This run uses the IHP SG13G2 PDK with a modified .lib file. The gates' delay, capacitance and power values were changed, so the results differ from those of the original IHP SG13G2. The other PDK files (.lef, .gds, wire RC) are unchanged.

[config.mk]
export PLATFORM = ihp-sg13g2
export DESIGN_NAME = seq_adder_subtractor
export DESIGN_NICKNAME = d
export VERILOG_FILES = /design/src/rtl/seq_addsub_pkg.sv /design/src/rtl/chunk_adder.sv /design/src/rtl/seq_adder_subtractor.sv
export SDC_FILE = /design/constraint.sdc
export NUM_CORES = 1
export LEC_CHECK = 0
export BUFFER_PORTS_ARGS = -buffer_cell sg13g2_buf_2
export CAP_MARGIN = 20
export CORE_ASPECT_RATIO = 1.25
export CORE_UTILIZATION = 51
export DETAILED_ROUTE_END_ITERATION = 16
export GPL_ROUTABILITY_DRIVEN = 0
export LIB_FILES = /design/modified/sg13g2_stdcell_typ_1p20V_25C.lib
export PLACE_DENSITY = 0.78
export RECOVER_POWER = 100
export SYNTH_ARGS = -nofsm -noshare
export SYNTH_HDL_FRONTEND = slang
export SYNTH_HIERARCHICAL = 1
export SYNTH_SLANG_ARGS = --single-unit
[constraint.sdc]
create_clock -name clk -period 2.3 [get_ports clk]
set_input_delay 0.46 -clock clk [delete_from_list [all_inputs] [get_ports clk]]
set_output_delay 0.46 -clock clk [all_outputs]
set_load 0.01 [all_outputs]
[src/rtl/seq_addsub_pkg.sv]
// Shared definitions for the sequential adder/subtractor.
//   state_t  : FSM encoding (IDLE, RUN)
//   MODE_*   : values of the sub input
//   clog2    : ceiling log2, used to size the chunk index counter
package seq_addsub_pkg;

  typedef enum logic {
    IDLE = 1'b0,
    RUN  = 1'b1
  } state_t;

  localparam logic MODE_ADD = 1'b0;
  localparam logic MODE_SUB = 1'b1;

  function automatic int unsigned clog2(input int unsigned v);
    int unsigned r;
    r = 0;
    for (int unsigned i = 0; i < 32; i++) begin
      if ((64'd1 << i) < 64'(v)) r = i + 1;
    end
    return r;
  endfunction

endpackage

[src/rtl/chunk_adder.sv]
// Combinational CHUNK-bit adder slice.
//   x, y     : CHUNK-bit addends
//   ci       : carry in
//   sum      : CHUNK-bit sum
//   co       : carry out of the top bit
//   c_msb_in : carry into the top bit (xor with co gives signed overflow)
module chunk_adder #(
  parameter int unsigned CHUNK = 8
) (
  input  logic [CHUNK-1:0] x,
  input  logic [CHUNK-1:0] y,
  input  logic             ci,
  output logic [CHUNK-1:0] sum,
  output logic             co,
  output logic             c_msb_in
);

  logic [CHUNK:0] w_full;

  assign w_full   = {1'b0, x} + {1'b0, y} + {{CHUNK{1'b0}}, ci};
  assign sum      = w_full[CHUNK-1:0];
  assign co       = w_full[CHUNK];
  // Top-bit sum = x ^ y ^ carry_in, so the incoming carry is recovered by xor.
  assign c_msb_in = x[CHUNK-1] ^ y[CHUNK-1] ^ sum[CHUNK-1];

endmodule

[src/rtl/seq_adder_subtractor.sv]
// Multi-cycle WIDTH-bit adder/subtractor, CHUNK bits per clock.
//   clk, rst        : clock, asynchronous active-high reset
//   start           : request, sampled only while idle
//   sub, a, b, cin  : operation and operands, latched on the accepting edge
//   s               : result (held until the next completion)
//   cout, ovf       : raw MSB carry (sub: 1 = no borrow), signed overflow
//   zero, neg       : s == 0, s[WIDTH-1]
//   busy, done      : operation in progress, one-cycle completion pulse
module seq_adder_subtractor
  import seq_addsub_pkg::*;
#(
  parameter int unsigned WIDTH = 32,
  parameter int unsigned CHUNK = 8
) (
  input  logic             clk,
  input  logic             rst,
  input  logic             start,
  input  logic             sub,
  input  logic [WIDTH-1:0] a,
  input  logic [WIDTH-1:0] b,
  input  logic             cin,
  output logic [WIDTH-1:0] s,
  output logic             cout,
  output logic             ovf,
  output logic             zero,
  output logic             neg,
  output logic             busy,
  output logic             done
);

  localparam int unsigned N        = WIDTH / CHUNK;
  localparam int unsigned IDXW     = (N > 1) ? clog2(N) : 1;
  localparam logic [IDXW-1:0] IDX_LAST = IDXW'(N - 1);

  if ((CHUNK == 0) || (WIDTH % CHUNK != 0)) begin : g_bad_chunk
    $error("seq_adder_subtractor: WIDTH must be a non-zero multiple of CHUNK");
  end

  state_t           r_state, w_next;
  logic [IDXW-1:0]  r_idx;
  logic [WIDTH-1:0] r_a, r_b, r_acc;
  logic             r_carry;
  logic [WIDTH-1:0] r_s;
  logic             r_cout, r_ovf, r_zero, r_neg, r_done;

  logic [CHUNK-1:0] w_sum;
  logic             w_co, w_c_msb;
  logic [WIDTH-1:0] w_acc_next;
  logic             w_last;

  chunk_adder #(.CHUNK(CHUNK)) u_chunk (
    .x        (r_a[CHUNK-1:0]),
    .y        (r_b[CHUNK-1:0]),
    .ci       (r_carry),
    .sum      (w_sum),
    .co       (w_co),
    .c_msb_in (w_c_msb)
  );

  assign w_last = (r_idx == IDX_LAST);

  // Operands shift right so the live chunk is always at bit 0; sum chunks
  // enter the partial result from the top, so after N cycles chunk 0 sits
  // at the bottom and the word is in place.
  always_comb begin
    w_acc_next = r_acc >> CHUNK;
    w_acc_next[WIDTH-1 -: CHUNK] = w_sum;
  end

  always_comb begin
    w_next = r_state;
    case (r_state)
      IDLE:    if (start) w_next = RUN;
      RUN:     if (w_last) w_next = IDLE;
      default: w_next = IDLE;
    endcase
  end

  always_ff @(posedge clk or posedge rst) begin
    if (rst) r_state <= IDLE;
    else     r_state <= w_next;
  end

  always_ff @(posedge clk or posedge rst) begin
    if (rst) begin
      r_idx   <= '0;
      r_a     <= '0;
      r_b     <= '0;
      r_acc   <= '0;
      r_carry <= 1'b0;
      r_s     <= '0;
      r_cout  <= 1'b0;
      r_ovf   <= 1'b0;
      r_zero  <= 1'b0;
      r_neg   <= 1'b0;
      r_done  <= 1'b0;
    end else begin
      r_done <= 1'b0;
      case (r_state)
        IDLE: begin
          if (start) begin
            r_a     <= a;
            r_b     <= (sub == MODE_SUB) ? ~b : b;
            r_carry <= (sub == MODE_SUB) ? ~cin : cin;
            r_idx   <= '0;
            r_acc   <= '0;
          end
        end
        RUN: begin
          r_a     <= r_a >> CHUNK;
          r_b     <= r_b >> CHUNK;
          r_carry <= w_co;
          r_acc   <= w_acc_next;
          r_idx   <= r_idx + IDXW'(1);
          if (w_last) begin
            r_s    <= w_acc_next;
            r_cout <= w_co;
            r_ovf  <= w_c_msb ^ w_co;
            r_zero <= (w_acc_next == '0);
            r_neg  <= w_acc_next[WIDTH-1];
            r_done <= 1'b1;
          end
        end
        default: ;
      endcase
    end
  end

  assign busy = (r_state == RUN);
  assign s    = r_s;
  assign cout = r_cout;
  assign ovf  = r_ovf;
  assign zero = r_zero;
  assign neg  = r_neg;
  assign done = r_done;

endmodule

[ihp-sg13g2_excerpts/config.mk]
# Some lines of ihp-sg13g2/config.mk
# A value set with ?= is a default, which the design's own settings replace.
export DONT_USE_CELLS += \
sg13g2_lgcp_1 \
sg13g2_sighold \
sg13g2_slgcp_1 \
sg13g2_dfrbp_2
export CORE_MARGIN ?= 17.5
export PLACE_DENSITY ?= 0.65
export MIN_ROUTING_LAYER    ?= Metal2
export MAX_ROUTING_LAYER    ?= Metal5
[ihp-sg13g2_excerpts/tech.lef]
# Some lines of ihp-sg13g2/lef/sg13g2_tech.lef
LAYER Metal2
  TYPE ROUTING ;
  DIRECTION VERTICAL ;
  PITCH 0.48 ;
  WIDTH 0.20 ;
END Metal2
LAYER Metal3
  TYPE ROUTING ;
  DIRECTION HORIZONTAL ;
  PITCH 0.42 ;
  WIDTH 0.20 ;
END Metal3
LAYER Metal4
  TYPE ROUTING ;
  DIRECTION VERTICAL ;
  PITCH 0.48 ;
  WIDTH 0.20 ;
END Metal4
LAYER Metal5
  TYPE ROUTING ;
  DIRECTION HORIZONTAL ;
  PITCH 0.42 ;
  WIDTH 0.20 ;
END Metal5
# Some lines of ihp-sg13g2/lef/sg13g2_stdcell.lef
SITE CoreSite
  CLASS CORE ;
  SIZE 0.48 BY 3.78 ;
END CoreSite
[ihp-sg13g2_excerpts/setRC.tcl]
# Some lines of ihp-sg13g2/setRC.tcl
# Resistance in kohm and capacitance in pF, per um of wire. Final timing uses extracted values instead.
set_layer_rc -layer Metal2 -resistance 2.53519E-03 -capacitance 1.69121E-04
set_layer_rc -layer Metal3 -resistance 1.54329E-03 -capacitance 1.82832E-04
set_layer_rc -layer Metal4 -resistance 6.31424E-04 -capacitance 1.66454E-04
set_layer_rc -layer Metal5 -resistance 6.84051E-04 -capacitance 8.57431E-05
set_wire_rc -signal -resistance 2.07259E-03 -capacitance 1.73072E-04
set_wire_rc -clock -resistance 2.48603E-03 -capacitance 1.44812E-04
[ihp-sg13g2_excerpts/modified/cells.lib]
/* Modified .lib (not the original IHP SG13G2 values) */
/* An excerpt, not the whole library; the values are the modified ones that the flow read. Cells:
   for some kinds of gate, the type with the most total area after synthesis. It also covers part of
   the worst setup path after synthesis. Delay tables are given for some arcs of that path, cut to
   the rows and columns near its slews and loads. Of an arc's conditions, only those that set its
   delay on the path are kept. The other tables are samples, cut to their first index points.
   Everything else is left out. */
/* /design/modified/sg13g2_stdcell_typ_1p20V_25C.lib (modified) */
library (sg13g2_stdcell_typ_1p20V_25C) {
  delay_model : table_lookup;
  capacitive_load_unit (1,pf);
  leakage_power_unit : "1pW";
  time_unit : "1ns";
  voltage_unit : "1V";
  nom_voltage : 1.2;
  power_lut_template (POWER_7x7ds1) {
    variable_1 : input_transition_time;
    variable_2 : total_output_net_capacitance;
  }
  lu_table_template (TIMING_DELAY_7x7ds1) {
    variable_1 : input_net_transition;
    variable_2 : total_output_net_capacitance;
  }
  power_lut_template (passive_POWER_7x1ds1) {
    variable_1 : input_transition_time;
  }
  cell (sg13g2_a21o_1) {
    area : 12.7008;
    pin (X) {
      direction : "output";
      function : "((A1*A2)+B1)";
      max_capacitance : 0.3;
      timing () {
        related_pin : "A2";
        timing_sense : positive_unate;
        timing_type : combinational;
        when : "!B1";
        cell_fall (TIMING_DELAY_7x7ds1) {
          index_1 ("0.0186, 0.0966");
          index_2 ("0.001, 0.0234");
          values ( \
            "0.0824535, 0.135327", \
            "0.108079, 0.161492" \
          );
        }
      }
      timing () {
        related_pin : "B1";
        timing_sense : positive_unate;
        timing_type : combinational;
        when : "(A1 * !A2)";
        cell_rise (TIMING_DELAY_7x7ds1) {
          index_1 ("0.0186, 0.0966");
          index_2 ("0.001, 0.0234");
          values ( \
            "0.043373, 0.0977292", \
            "0.0712979, 0.126934" \
          );
        }
      }
    }
    pin (A1) {
      direction : "input";
      capacitance : 0.00190231;
    }
    pin (A2) {
      direction : "input";
      capacitance : 0.00196514;
    }
    pin (B1) {
      direction : "input";
      capacitance : 0.00184214;
    }
  }
  cell (sg13g2_a21oi_1) {
    area : 9.072;
    cell_leakage_power : 97.3055;
    pin (Y) {
      direction : "output";
      function : "!((A1*A2)+B1)";
      max_capacitance : 0.3;
    }
    pin (A1) {
      direction : "input";
      capacitance : 0.00210974;
    }
    pin (A2) {
      direction : "input";
      capacitance : 0.00213464;
    }
    pin (B1) {
      direction : "input";
      capacitance : 0.0020148;
    }
  }
  cell (sg13g2_and2_1) {
    area : 9.072;
    cell_leakage_power : 112.84;
    pin (X) {
      direction : "output";
      function : "(A*B)";
      max_capacitance : 0.3;
      timing () {
        related_pin : "A";
        timing_sense : positive_unate;
        timing_type : combinational;
        cell_rise (TIMING_DELAY_7x7ds1) {
          index_1 ("0.0186, 0.0966");
          index_2 ("0.001, 0.0234, 0.039");
          values ( \
            "0.0503861, 0.102662, 0.135877", \
            "0.0748503, 0.127866, 0.161023" \
          );
        }
      }
    }
    pin (A) {
      direction : "input";
      capacitance : 0.00193235;
    }
    pin (B) {
      direction : "input";
      capacitance : 0.00192745;
    }
  }
  cell (sg13g2_buf_2) {
    area : 9.072;
    cell_leakage_power : 214.223;
    pin (X) {
      direction : "output";
      function : "A";
      max_capacitance : 0.6;
      timing () {
        related_pin : "A";
        timing_sense : positive_unate;
        timing_type : combinational;
        cell_rise (TIMING_DELAY_7x7ds1) {
          index_1 ("0.0186, 0.0966");
          index_2 ("0.001, 0.0468, 0.078");
          values ( \
            "0.0398085, 0.0896034, 0.120677", \
            "0.066391, 0.116953, 0.147992" \
          );
        }
      }
    }
    pin (A) {
      direction : "input";
      capacitance : 0.00183348;
    }
  }
  cell (sg13g2_dfrbpq_1) {
    area : 48.9888;
    cell_leakage_power : 382.887;
    pin (Q) {
      direction : "output";
      function : "IQ";
      max_capacitance : 0.3;
      timing () {
        related_pin : "CLK";
        timing_sense : non_unate;
        timing_type : rising_edge;
        cell_fall (TIMING_DELAY_7x7ds1) {
          index_1 ("0.0186, 0.0966");
          index_2 ("0.001, 0.0234");
          values ( \
            "0.131142, 0.17775", \
            "0.16311, 0.209825" \
          );
        }
      }
    }
    pin (CLK) {
      direction : "input";
      capacitance : 0.00193878;
      internal_power () {
        rise_power (passive_POWER_7x1ds1) {
          index_1 ("0.0186, 0.0966");
          values ( \
            "0.0102735, 0.00991427" \
          );
        }
      }
    }
    pin (D) {
      direction : "input";
      capacitance : 0.000993734;
    }
    pin (RESET_B) {
      direction : "input";
      capacitance : 0.00356066;
    }
    ff (IQ,IQN) {
      clear : "RESET_B'";
      clocked_on : "CLK";
      next_state : "D";
    }
  }
  cell (sg13g2_inv_1) {
    area : 5.4432;
    cell_leakage_power : 76.8639;
    pin (Y) {
      direction : "output";
      function : "!(A)";
      max_capacitance : 0.3;
      timing () {
        related_pin : "A";
        timing_sense : negative_unate;
        timing_type : combinational;
        cell_rise (TIMING_DELAY_7x7ds1) {
          index_1 ("0.0186, 0.0966, 0.174");
          index_2 ("0.001, 0.0234");
          values ( \
            "0.0242663, 0.100178", \
            "0.0470034, 0.150307", \
            "0.058362, 0.190015" \
          );
        }
      }
    }
    pin (A) {
      direction : "input";
      capacitance : 0.00260938;
    }
  }
  cell (sg13g2_mux2_1) {
    area : 18.144;
    cell_leakage_power : 197.071;
    pin (X) {
      direction : "output";
      function : "(!S*A0)+(S*A1)";
      max_capacitance : 0.3;
      timing () {
        related_pin : "A0";
        timing_sense : positive_unate;
        timing_type : combinational;
        cell_rise (TIMING_DELAY_7x7ds1) {
          index_1 ("0.0186, 0.0966, 0.174");
          index_2 ("0.001, 0.0234");
          values ( \
            "0.0816506, 0.154637", \
            "0.118354, 0.191684", \
            "0.14333, 0.217583" \
          );
        }
      }
    }
    pin (A0) {
      direction : "input";
      capacitance : 0.00255811;
    }
    pin (A1) {
      direction : "input";
      capacitance : 0.00265384;
    }
    pin (S) {
      direction : "input";
      capacitance : 0.00464629;
    }
  }
  cell (sg13g2_nand2_1) {
    area : 7.2576;
    cell_leakage_power : 61.7467;
    pin (Y) {
      direction : "output";
      function : "!(A*B)";
      max_capacitance : 0.3;
      internal_power () {
        related_pin : "B";
        rise_power (POWER_7x7ds1) {
          index_1 ("0.0186, 0.0966, 0.174");
          index_2 ("0.001, 0.0234");
          values ( \
            "0.00118925, 0.0012792", \
            "0.00109625, 0.00119621", \
            "0.00116717, 0.00115861" \
          );
        }
      }
    }
    pin (A) {
      direction : "input";
      capacitance : 0.00282821;
    }
    pin (B) {
      direction : "input";
      capacitance : 0.00291856;
    }
  }
  cell (sg13g2_nand3b_1) {
    area : 12.7008;
    pin (Y) {
      direction : "output";
      function : "!(!A_N*B*C)";
      max_capacitance : 0.3;
      timing () {
        related_pin : "B";
        timing_sense : negative_unate;
        timing_type : combinational;
        cell_fall (TIMING_DELAY_7x7ds1) {
          index_1 ("0.0966, 0.174");
          index_2 ("0.001, 0.0234, 0.039");
          values ( \
            "0.055099, 0.153639, 0.217414", \
            "0.0666508, 0.174787, 0.239739" \
          );
        }
      }
    }
    pin (A_N) {
      direction : "input";
      capacitance : 0.00217811;
    }
    pin (B) {
      direction : "input";
      capacitance : 0.00291363;
    }
    pin (C) {
      direction : "input";
      capacitance : 0.00293004;
    }
  }
  cell (sg13g2_nand4_1) {
    area : 10.8864;
    pin (Y) {
      direction : "output";
      function : "!(A*B*C*D)";
      max_capacitance : 0.3;
      timing () {
        related_pin : "C";
        timing_sense : negative_unate;
        timing_type : combinational;
        cell_fall (TIMING_DELAY_7x7ds1) {
          index_1 ("0.0186, 0.0966");
          index_2 ("0.001, 0.0234, 0.039");
          values ( \
            "0.053849, 0.174838, 0.258142", \
            "0.0712912, 0.195229, 0.278818" \
          );
        }
      }
    }
    pin (A) {
      direction : "input";
      capacitance : 0.00281361;
    }
    pin (B) {
      direction : "input";
      capacitance : 0.00295013;
    }
    pin (C) {
      direction : "input";
      capacitance : 0.00296849;
    }
    pin (D) {
      direction : "input";
      capacitance : 0.00293935;
    }
  }
  cell (sg13g2_nor2_2) {
    area : 10.8864;
    pin (Y) {
      direction : "output";
      function : "!(A+B)";
      max_capacitance : 0.3;
      timing () {
        related_pin : "A";
        timing_sense : negative_unate;
        timing_type : combinational;
        cell_fall (TIMING_DELAY_7x7ds1) {
          index_1 ("0.0186, 0.0966");
          index_2 ("0.001, 0.0234");
          values ( \
            "0.0184429, 0.0396372", \
            "0.0381341, 0.0717335" \
          );
        }
      }
    }
    pin (A) {
      direction : "input";
      capacitance : 0.00545512;
    }
    pin (B) {
      direction : "input";
      capacitance : 0.00526806;
    }
  }
  cell (sg13g2_nor2b_1) {
    area : 9.072;
    cell_leakage_power : 126.35;
    pin (Y) {
      direction : "output";
      function : "!(A+!B_N)";
      max_capacitance : 0.3;
    }
    pin (A) {
      direction : "input";
      capacitance : 0.00274807;
    }
    pin (B_N) {
      direction : "input";
      capacitance : 0.00212997;
    }
  }
  cell (sg13g2_o21ai_1) {
    area : 9.072;
    cell_leakage_power : 160.833;
    pin (Y) {
      direction : "output";
      function : "!((A1+A2)*B1)";
      max_capacitance : 0.3;
      timing () {
        related_pin : "A1";
        timing_sense : negative_unate;
        timing_type : combinational;
        cell_rise (TIMING_DELAY_7x7ds1) {
          index_1 ("0.0186, 0.0966, 0.174");
          index_2 ("0.001, 0.0234");
          values ( \
            "0.0521364, 0.174429", \
            "0.0743717, 0.199705", \
            "0.0888295, 0.221337" \
          );
        }
      }
      internal_power () {
        related_pin : "B1";
        rise_power (POWER_7x7ds1) {
          index_1 ("0.0186, 0.0966");
          index_2 ("0.001, 0.0234, 0.039");
          values ( \
            "0.00108747, 0.00141724, 0.00141235", \
            "0.000988987, 0.00126568, 0.00129071" \
          );
        }
      }
    }
    pin (A1) {
      direction : "input";
      capacitance : 0.00310183;
    }
    pin (A2) {
      direction : "input";
      capacitance : 0.00307335;
    }
    pin (B1) {
      direction : "input";
      capacitance : 0.00295286;
    }
  }
  cell (sg13g2_or2_1) {
    area : 9.072;
    cell_leakage_power : 132.129;
    pin (X) {
      direction : "output";
      function : "(A+B)";
      max_capacitance : 0.3;
      timing () {
        related_pin : "A";
        timing_sense : positive_unate;
        timing_type : combinational;
        cell_rise (TIMING_DELAY_7x7ds1) {
          index_1 ("0.0186, 0.0966, 0.174");
          index_2 ("0.001, 0.0234");
          values ( \
            "0.049039, 0.106437", \
            "0.0813714, 0.139224", \
            "0.102222, 0.160832" \
          );
        }
      }
    }
    pin (A) {
      direction : "input";
      capacitance : 0.00239469;
    }
    pin (B) {
      direction : "input";
      capacitance : 0.00222821;
    }
  }
  cell (sg13g2_xnor2_1) {
    area : 14.5152;
    cell_leakage_power : 251.249;
    pin (Y) {
      direction : "output";
      function : "!(A^B)";
      max_capacitance : 0.3;
      timing () {
        related_pin : "A";
        timing_sense : positive_unate;
        timing_type : combinational;
        when : "B";
        cell_fall (TIMING_DELAY_7x7ds1) {
          index_1 ("0.0186, 0.0966");
          index_2 ("0.001, 0.0234, 0.039");
          values ( \
            "0.0469874, 0.110847, 0.15327", \
            "0.0704444, 0.134438, 0.176959" \
          );
        }
      }
    }
    pin (A) {
      direction : "input";
      capacitance : 0.00522826;
    }
    pin (B) {
      direction : "input";
      capacitance : 0.00473213;
    }
  }
}
(results with the modified .lib)
== Yosys cells after proc, flatten, opt, wreduce, memory -nomap -nowiden ==
Cells that the tools add are included.
W data, S select, Z words.

* Register bits: 137
* Latch bits: 0
* Memory bits (writable): 0
* Bits in read-only memories: 0
* Input bits: 69
* Output and inout port bits: 38
* Word-level logic and storage cells: 42
* Memories: 0

* $add $sub $neg: 3
* Multipliers: 0
* Div/mod/pow operators: 0
* Order comparisons: 0
* Eq/ne operators: 2
* Shift-type cells: 0
* Muxes and demuxes: 17
* Bitwise logic cells: 6
* Reduce and logical (&&, ||, !) cells: 2

{| class="wikitable"
|+ Operators with widths
! kind !! count
|-
| $pmux W32 S2 || 3
|-
| $mux W32 || 4
|-
| $logic_not A32 Y1 || 1
|-
| $not A32 Y32 || 1
|-
| $add A8 B8 Y9 || 1
|-
| $add A9 B1 Y9 || 1
|-
| $mux W1 || 6
|-
| $pmux W1 S2 || 2
|-
| $pmux W2 S2 || 1
|-
| $xor A1 B1 Y1 || 3
|-
| $add A2 B1 Y2 const B || 1
|-
| $eq A2 B2 Y1 const B || 1
|-
| $mux W2 || 1
|-
| $ne A2 B2 Y1 const B || 1
|-
| $not A1 Y1 || 2
|-
| $reduce_and A2 Y1 || 1
|}

== Logic depth before layout (Yosys ltp) ==
* Depth after elaboration: 4
* Gate-level depth with buffers: 10
* Depth with buffers taken out: 10

== Hierarchy ==
Netlist, hierarchy kept.

{| class="wikitable"
|+ By module, submodules not included
! module !! times used !! cells each !! area each (um^2) !! seq. area each (um^2)
|-
| seq_adder_subtractor || 1 || 581 || 10853.7 || 6270.6
|-
| chunk_adder || 1 || 57 || 602.3 || 0.0
|}

== Least setup slack after synthesis ==
Ideal clock, no wire load.

* Kind: reg2reg
* Start point: register r_b[3]
* End point: register r_zero (netlist: zero)
* Setup time: 0.098 ns
* Arrival time: 0.915 ns
* Required time: 2.202 ns
* Path slack: 1.287 ns
* Stages on the path, launching flop included: 11
* Buffers on the path: 0
* Clock period less this slack: 1.013 ns
* Cells stage by stage: dfrbpq_1 > a22oi_1 > nand3b_1 > a21oi_2 > nor2_2 > a21o_1 > xnor2_1 > nor4_1 > nand4_1 > nor3_1 > a21o_1

* Longest elaborated chain between the ends: 3

{| class="wikitable"
|+ Ends and longest elaborated chain
! item !! line !! RTL
|-
| start: declaration || seq_adder_subtractor.sv:41 || <nowiki>logic [WIDTH-1:0] r_a, r_b, r_acc;</nowiki>
|-
| start signal: assignment || seq_adder_subtractor.sv:103 || <nowiki>r_b <= (sub == MODE_SUB) ? ~b : b;</nowiki>
|-
| start signal: assignment || seq_adder_subtractor.sv:111 || <nowiki>r_b <= r_b >> CHUNK;</nowiki>
|-
| $add A8 B8 Y9 || chunk_adder.sv:20 || <nowiki>assign w_full = {1'b0, x} + {1'b0, y} + {{CHUNK{1'b0}}, ci};</nowiki>
|-
| $add A9 B1 Y9 || chunk_adder.sv:20 ||
|-
| net w_sum[7] || seq_adder_subtractor.sv:46 || <nowiki>logic [CHUNK-1:0] w_sum;</nowiki>
|-
| $logic_not A32 Y1 || seq_adder_subtractor.sv:119 || <nowiki>r_zero <= (w_acc_next == '0);</nowiki>
|-
| end signal: assignment || seq_adder_subtractor.sv:119 ||
|-
| end: declaration || seq_adder_subtractor.sv:44 || <nowiki>logic r_cout, r_ovf, r_zero, r_neg, r_done;</nowiki>
|}

The timed path passes the listed nets, and every way through them passes these cells.
A chain may end at the register's enable or synchronous reset.

== Worst setup path after layout ==
* Start point: register r_state (netlist: busy)
* End point: register r_b[21]

* Longest elaborated chain between the ends: 2
* Elaborated cells on any way between the ends: 3
* Those cells by class: eq/ne: 1; mux: 1; bitwise: 1

{| class="wikitable"
|+ Ends and longest elaborated chain
! item !! line !! RTL
|-
| start: declaration || seq_adder_subtractor.sv:39 || <nowiki>state_t r_state, w_next;</nowiki>
|-
| start signal: assignment || seq_adder_subtractor.sv:81 || <nowiki>else r_state <= w_next;</nowiki>
|-
| $not A1 Y1 || -- ||
|-
| $pmux W32 S2 or $ne A2 B2 Y1 (tied branches) || -- ||
|}

Several ways; a longest one is shown, not always the timed one.

== Cells and area after synthesis, for the excerpt's cell types ==
{| class="wikitable"
|+ Instances and area
! cell !! count !! area of all instances (um^2)
|-
| dfrbpq_1 || 128 || 6270.6
|-
| o21ai_1 || 111 || 1007.0
|-
| nand2_1 || 117 || 849.1
|-
| xnor2_1 || 46 || 667.7
|-
| mux2_1 || 34 || 616.9
|-
| a21oi_1 || 40 || 362.9
|-
| nor2b_1 || 25 || 226.8
|-
| buf_2 || 20 || 181.4
|-
| inv_1 || 7 || 38.1
|-
| a21o_1 || 2 || 25.4
|-
| nand3b_1 || 2 || 25.4
|-
| nand4_1 || 2 || 21.8
|-
| or2_1 || 2 || 18.1
|-
| nor2_2 || 1 || 10.9
|-
| and2_1 || 1 || 9.1
|-
| types not in the excerpt (15) || 100 || 1124.9
|-
| all cells || 638 || 11456.0
|}

== Slew, load and delay along the worst setup path after synthesis ==
Ideal clock, no wire load.

* Kind: reg2reg
* Clock arrival at the launching flip-flop: 0.0000 ns

{| class="wikitable"
|+ Arcs
! cell !! arc !! transitions !! input slew (ns) !! output load (pF) !! arc delay (ns)
|-
| dfrbpq_1 || CLK to Q || rise to fall || 0.0000 || 0.0204 || 0.1639
|-
| a22oi_1 || B1 to Y || fall to rise || 0.0597 || 0.0091 || 0.1001
|-
| nand3b_1 || B to Y || rise to fall || 0.0979 || 0.0042 || 0.0694
|-
| a21oi_2 || A2 to Y || fall to rise || 0.0473 || 0.0114 || 0.0757
|-
| nor2_2 || A to Y || rise to fall || 0.0614 || 0.0087 || 0.0389
|-
| a21o_1 || A2 to X || fall to fall || 0.0256 || 0.0099 || 0.1058
|-
| xnor2_1 || A to Y || fall to fall || 0.0390 || 0.0079 || 0.0728
|-
| nor4_1 || D to Y || fall to rise || 0.0448 || 0.0031 || 0.0815
|-
| nand4_1 || C to Y || rise to fall || 0.0910 || 0.0028 || 0.0803
|-
| nor3_1 || B to Y || fall to rise || 0.0542 || 0.0019 || 0.0708
|-
| a21o_1 || B1 to X || rise to rise || 0.0540 || 0.0010 || 0.0560
|}

* Arrival time: 0.9151 ns
* Required time: 2.2024 ns
* Path slack: 1.2873 ns

(results with the modified .lib)
==> impl_results.md <==
- Outcome: finished with violations
- Failing checks: fanout limit
- Final setup TNS: 0 ns
- Post-CTS Setup Bufs: 0
- CTS max path bufs: 3
- R2r setup slk: 1.09 ns
- Tcrit/Tclk final: 52.50%
- Metal4 layer usage reported by global route: 0.02609%
- R2R Path End: r_b[21]
- Post-Syn Area per Cell: 17.96 um^2
- CP arrival: 1.32 ns
- Post-synthesis compound-gate area fraction: 12.62%
- Hold path startpoint: r_a[16]
- RSZ-0062 raised after global routing: false
- Placement Cell Area: 0.01242 mm^2
- Max Fclk: 828.2 MHz
- Simple-gate share of the synthesized area: 15.11%
- Count of cell types in the netlist: 30
- Final nets: 900
- Number of synthesized register bits: 128
- Data required, critical path: 2.42 ns
- Syn_nets: 707
- Mapped Area: 0.01146 mm^2
- Total die area: 0.03424 mm^2
- Worst setup path class: reg2reg
- Grt Metal3 use: 12.28%
- 1st-pass router iterations: 4
- DR vias/cell: 5.989
- Sink Count: 128
- # hold bufs at CTS: 0
- Taps Inserted: 0
- Post-synthesis mux area share: 5.385%
- Die H: 202.6 um
- Hold Fails Final Rpt: 0
- # resized after CTS: 0
- Clock Root Buffer: buf_8
- Worst slew margin: 90.77%
- Leak pwr: 702.3 nW
- Num rows: 43
- Max Transition Viols Final: 0
- 1st-iter DRT viols: 312
- Gr busiest metal: Metal2
- DRC viols: 0
- WHS Path Cells: 2
- Peak VDD IR: 13880 uV
- Hpwl dp: 16.18 mm
- Slew of the pin with the lowest slew margin: 0.2313 ns
- HP Class: reg2reg
- Core ar.: 0.02169 mm^2
- Vias in the first global route: 5130
- Max Cap Viol: 0
- Xor-xnor portion of the synthesized cell area: 6.462%
- WL final: 21.40 mm
- Input/output buffers: 106
- Via count: 4965
- Critical path peak fanout: 8
- Grt Metal2 use: 22.92%
- Gate Count Post-Synth: 638
- Per-cell routed wire length: 25.82 um
- Global-route wire length before repair: 33.75 mm
- Min Tclk post-route: 1.207 ns
- Pins over their fanout limit: 1
- Starting Density: 52.82%
- Crit end category: flip-flop
- Clock Latency Late Sink: 0.22 ns
- WHS Endpoint: r_a[8]
- Post-Layout Inst Area: 0.01383 mm^2
- Share of post-route cells with drive strength above 1: 13.99%
- Routed Antenna Nets: 0
- Ant. Diodes: 0
- Largest net degree at the start of global routing: 17
- Power Density: 610.3 mW/mm^2
- CTS tree: built
- Antenna violations before repair: 0
- Io pins: 107
- H-tree Lvls: 5
- CTS buffer count: 49
- DIE WIDTH: 169.1 um
- Critical path launch point type: flip-flop
- Reg2reg path depth: 10
- Grt ovf: 0
- Clock skew: 0.01708 ns
- Sequential-to-total area share from yosys stat: 54.74%
- Tot GR Track Use: 8.525%
- Synthesis-to-finish area growth: 20.70%
- R2R Path Start: busy
- Largest family of logic cells by synthesized area: simple AND/OR/NAND/NOR gates
- Clock-pin slew on the worst setup and hold paths: 0.02 ns
- # setup viols final: 0
- Synth warnings: 4
[cell usage in the layout (no fill, tap or decap), types with 3 or more instances in the layout]
master / synthesis / layout
xor2_1: 5 / 5
nand2b_1: 33 / 33
mux2_1: 34 / 34
buf_2: 20 / 66
inv_1: 7 / 8
nand2_1: 117 / 117
a21oi_1: 40 / 41
buf_1: 14 / 122
o21ai_1: 111 / 111
nor3_1: 4 / 4
buf_16: 3 / 16
xnor2_1: 46 / 46
buf_8: 5 / 33
nor4_1: 8 / 8
nand3_1: 3 / 3
nor2b_1: 25 / 25
nor2_1: 15 / 16
dfrbpq_1: 128 / 128
[metal layers]
layer / share of wire (%) / wire length, um / vias to the layer above
Metal5: 0 / 0 / -
Metal4: 3.1 / 674 / 0
Metal3: 41 / 8753 / 117
Metal2: 56 / 11970 / 2211
Metal1: - / - / 2637
[through the flow]
step / cells / hold slack (ns) / power [mW] / setup slack (ns) / util [%]
after floorplan: 638 / 0.2062 / 5.510 / 0.7617 / -
after global placement: 780 / 0.2111 / 6.010 / 1.055 / 57.27
after detailed placement: 780 / 0.2157 / 6.097 / 1.024 / 57.27
after CTS: 829 / 0.2165 / 8.540 / 1.091 / 64.20
after global routing: 829 / 0.1890 / 8.863 / 0.9241 / 63.75
final: 829 / 0.2142 / 8.439 / 1.093 / 63.75
[logic make-up after synthesis]
kind of cell / after synthesis
compound gates: 157
flops: 128
xor+xnor: 51
mux: 34
buf+inv: 54
simple gates: 214
[synth_stat cells (all sizes together)]
| library cell | n | share of area, % |
|---|---|---|
| a21o | 2 | 0.22 |
| a21oi | 41 | 3.3 |
| a221oi | 1 | 0.13 |
| a22oi | 2 | 0.19 |
| and2 | 1 | 0.079 |
| buf | 46 | 5.2 |
| dfrbpq | 128 | 55 |
| inv | 8 | 0.49 |
| mux2 | 34 | 5.4 |
| nand2 | 117 | 7.4 |
| nand2b | 33 | 2.6 |
| nand3 | 3 | 0.24 |
| nand3b | 2 | 0.22 |
| nand4 | 2 | 0.19 |
| nor2 | 16 | 1.0 |
| nor2b | 25 | 2.0 |
| nor3 | 4 | 0.32 |
| nor4 | 8 | 0.76 |
| o21ai | 111 | 8.8 |
| or2 | 3 | 0.25 |
| xnor2 | 46 | 5.8 |
| xor2 | 5 | 0.63 |
[critical path, cell delays in order (launching register included)]
cell	delay, ns
dfrbpq_1	0.15
buf_1	0.09
buf_1	0.11
buf_1	0.11
buf_1	0.11
buf_1	0.11
buf_1	0.11
buf_1	0.12
buf_1	0.12
nand2_1	0.05
o21ai_1	0.02
[area by class of cell]
type                    instances  area [um^2]
fillers                      1079         7862
repair buffers                188         1484
inverters                       8        43.55
flip-flops and latches        128         6271
clock buffers                  49         1504
multi-input cells             456         4525
[how the worst max path moves through the flow]
stage | to | from | slack (ns)
final | r_b[21] | busy | 1.09
after CTS | r_b[21] | busy | 1.09
after floorplan | busy | rst | 0.76
after detailed placement | r_acc[10] | start | 1.02
after global routing | zero | r_b[3] | 0.92
after global placement | r_acc[8] | start | 1.06
[registers in the layout (all words and copies together) (netlist names)]
register	flops
r_idx	2
done	1
r_acc	24
r_b	32
cout	1
r_carry	1
zero	1
r_a	32
ovf	1
busy	1
s	32
[power breakdown]
part | total, mW | internal [mW] | switching [mW]
clock network | 2.40 | 1.76 | 0.643
registers | 4.36 | 3.95 | 0.401
logic | 1.68 | 0.733 | 0.947
No activity file was read; power rests on OpenSTA's default activity.
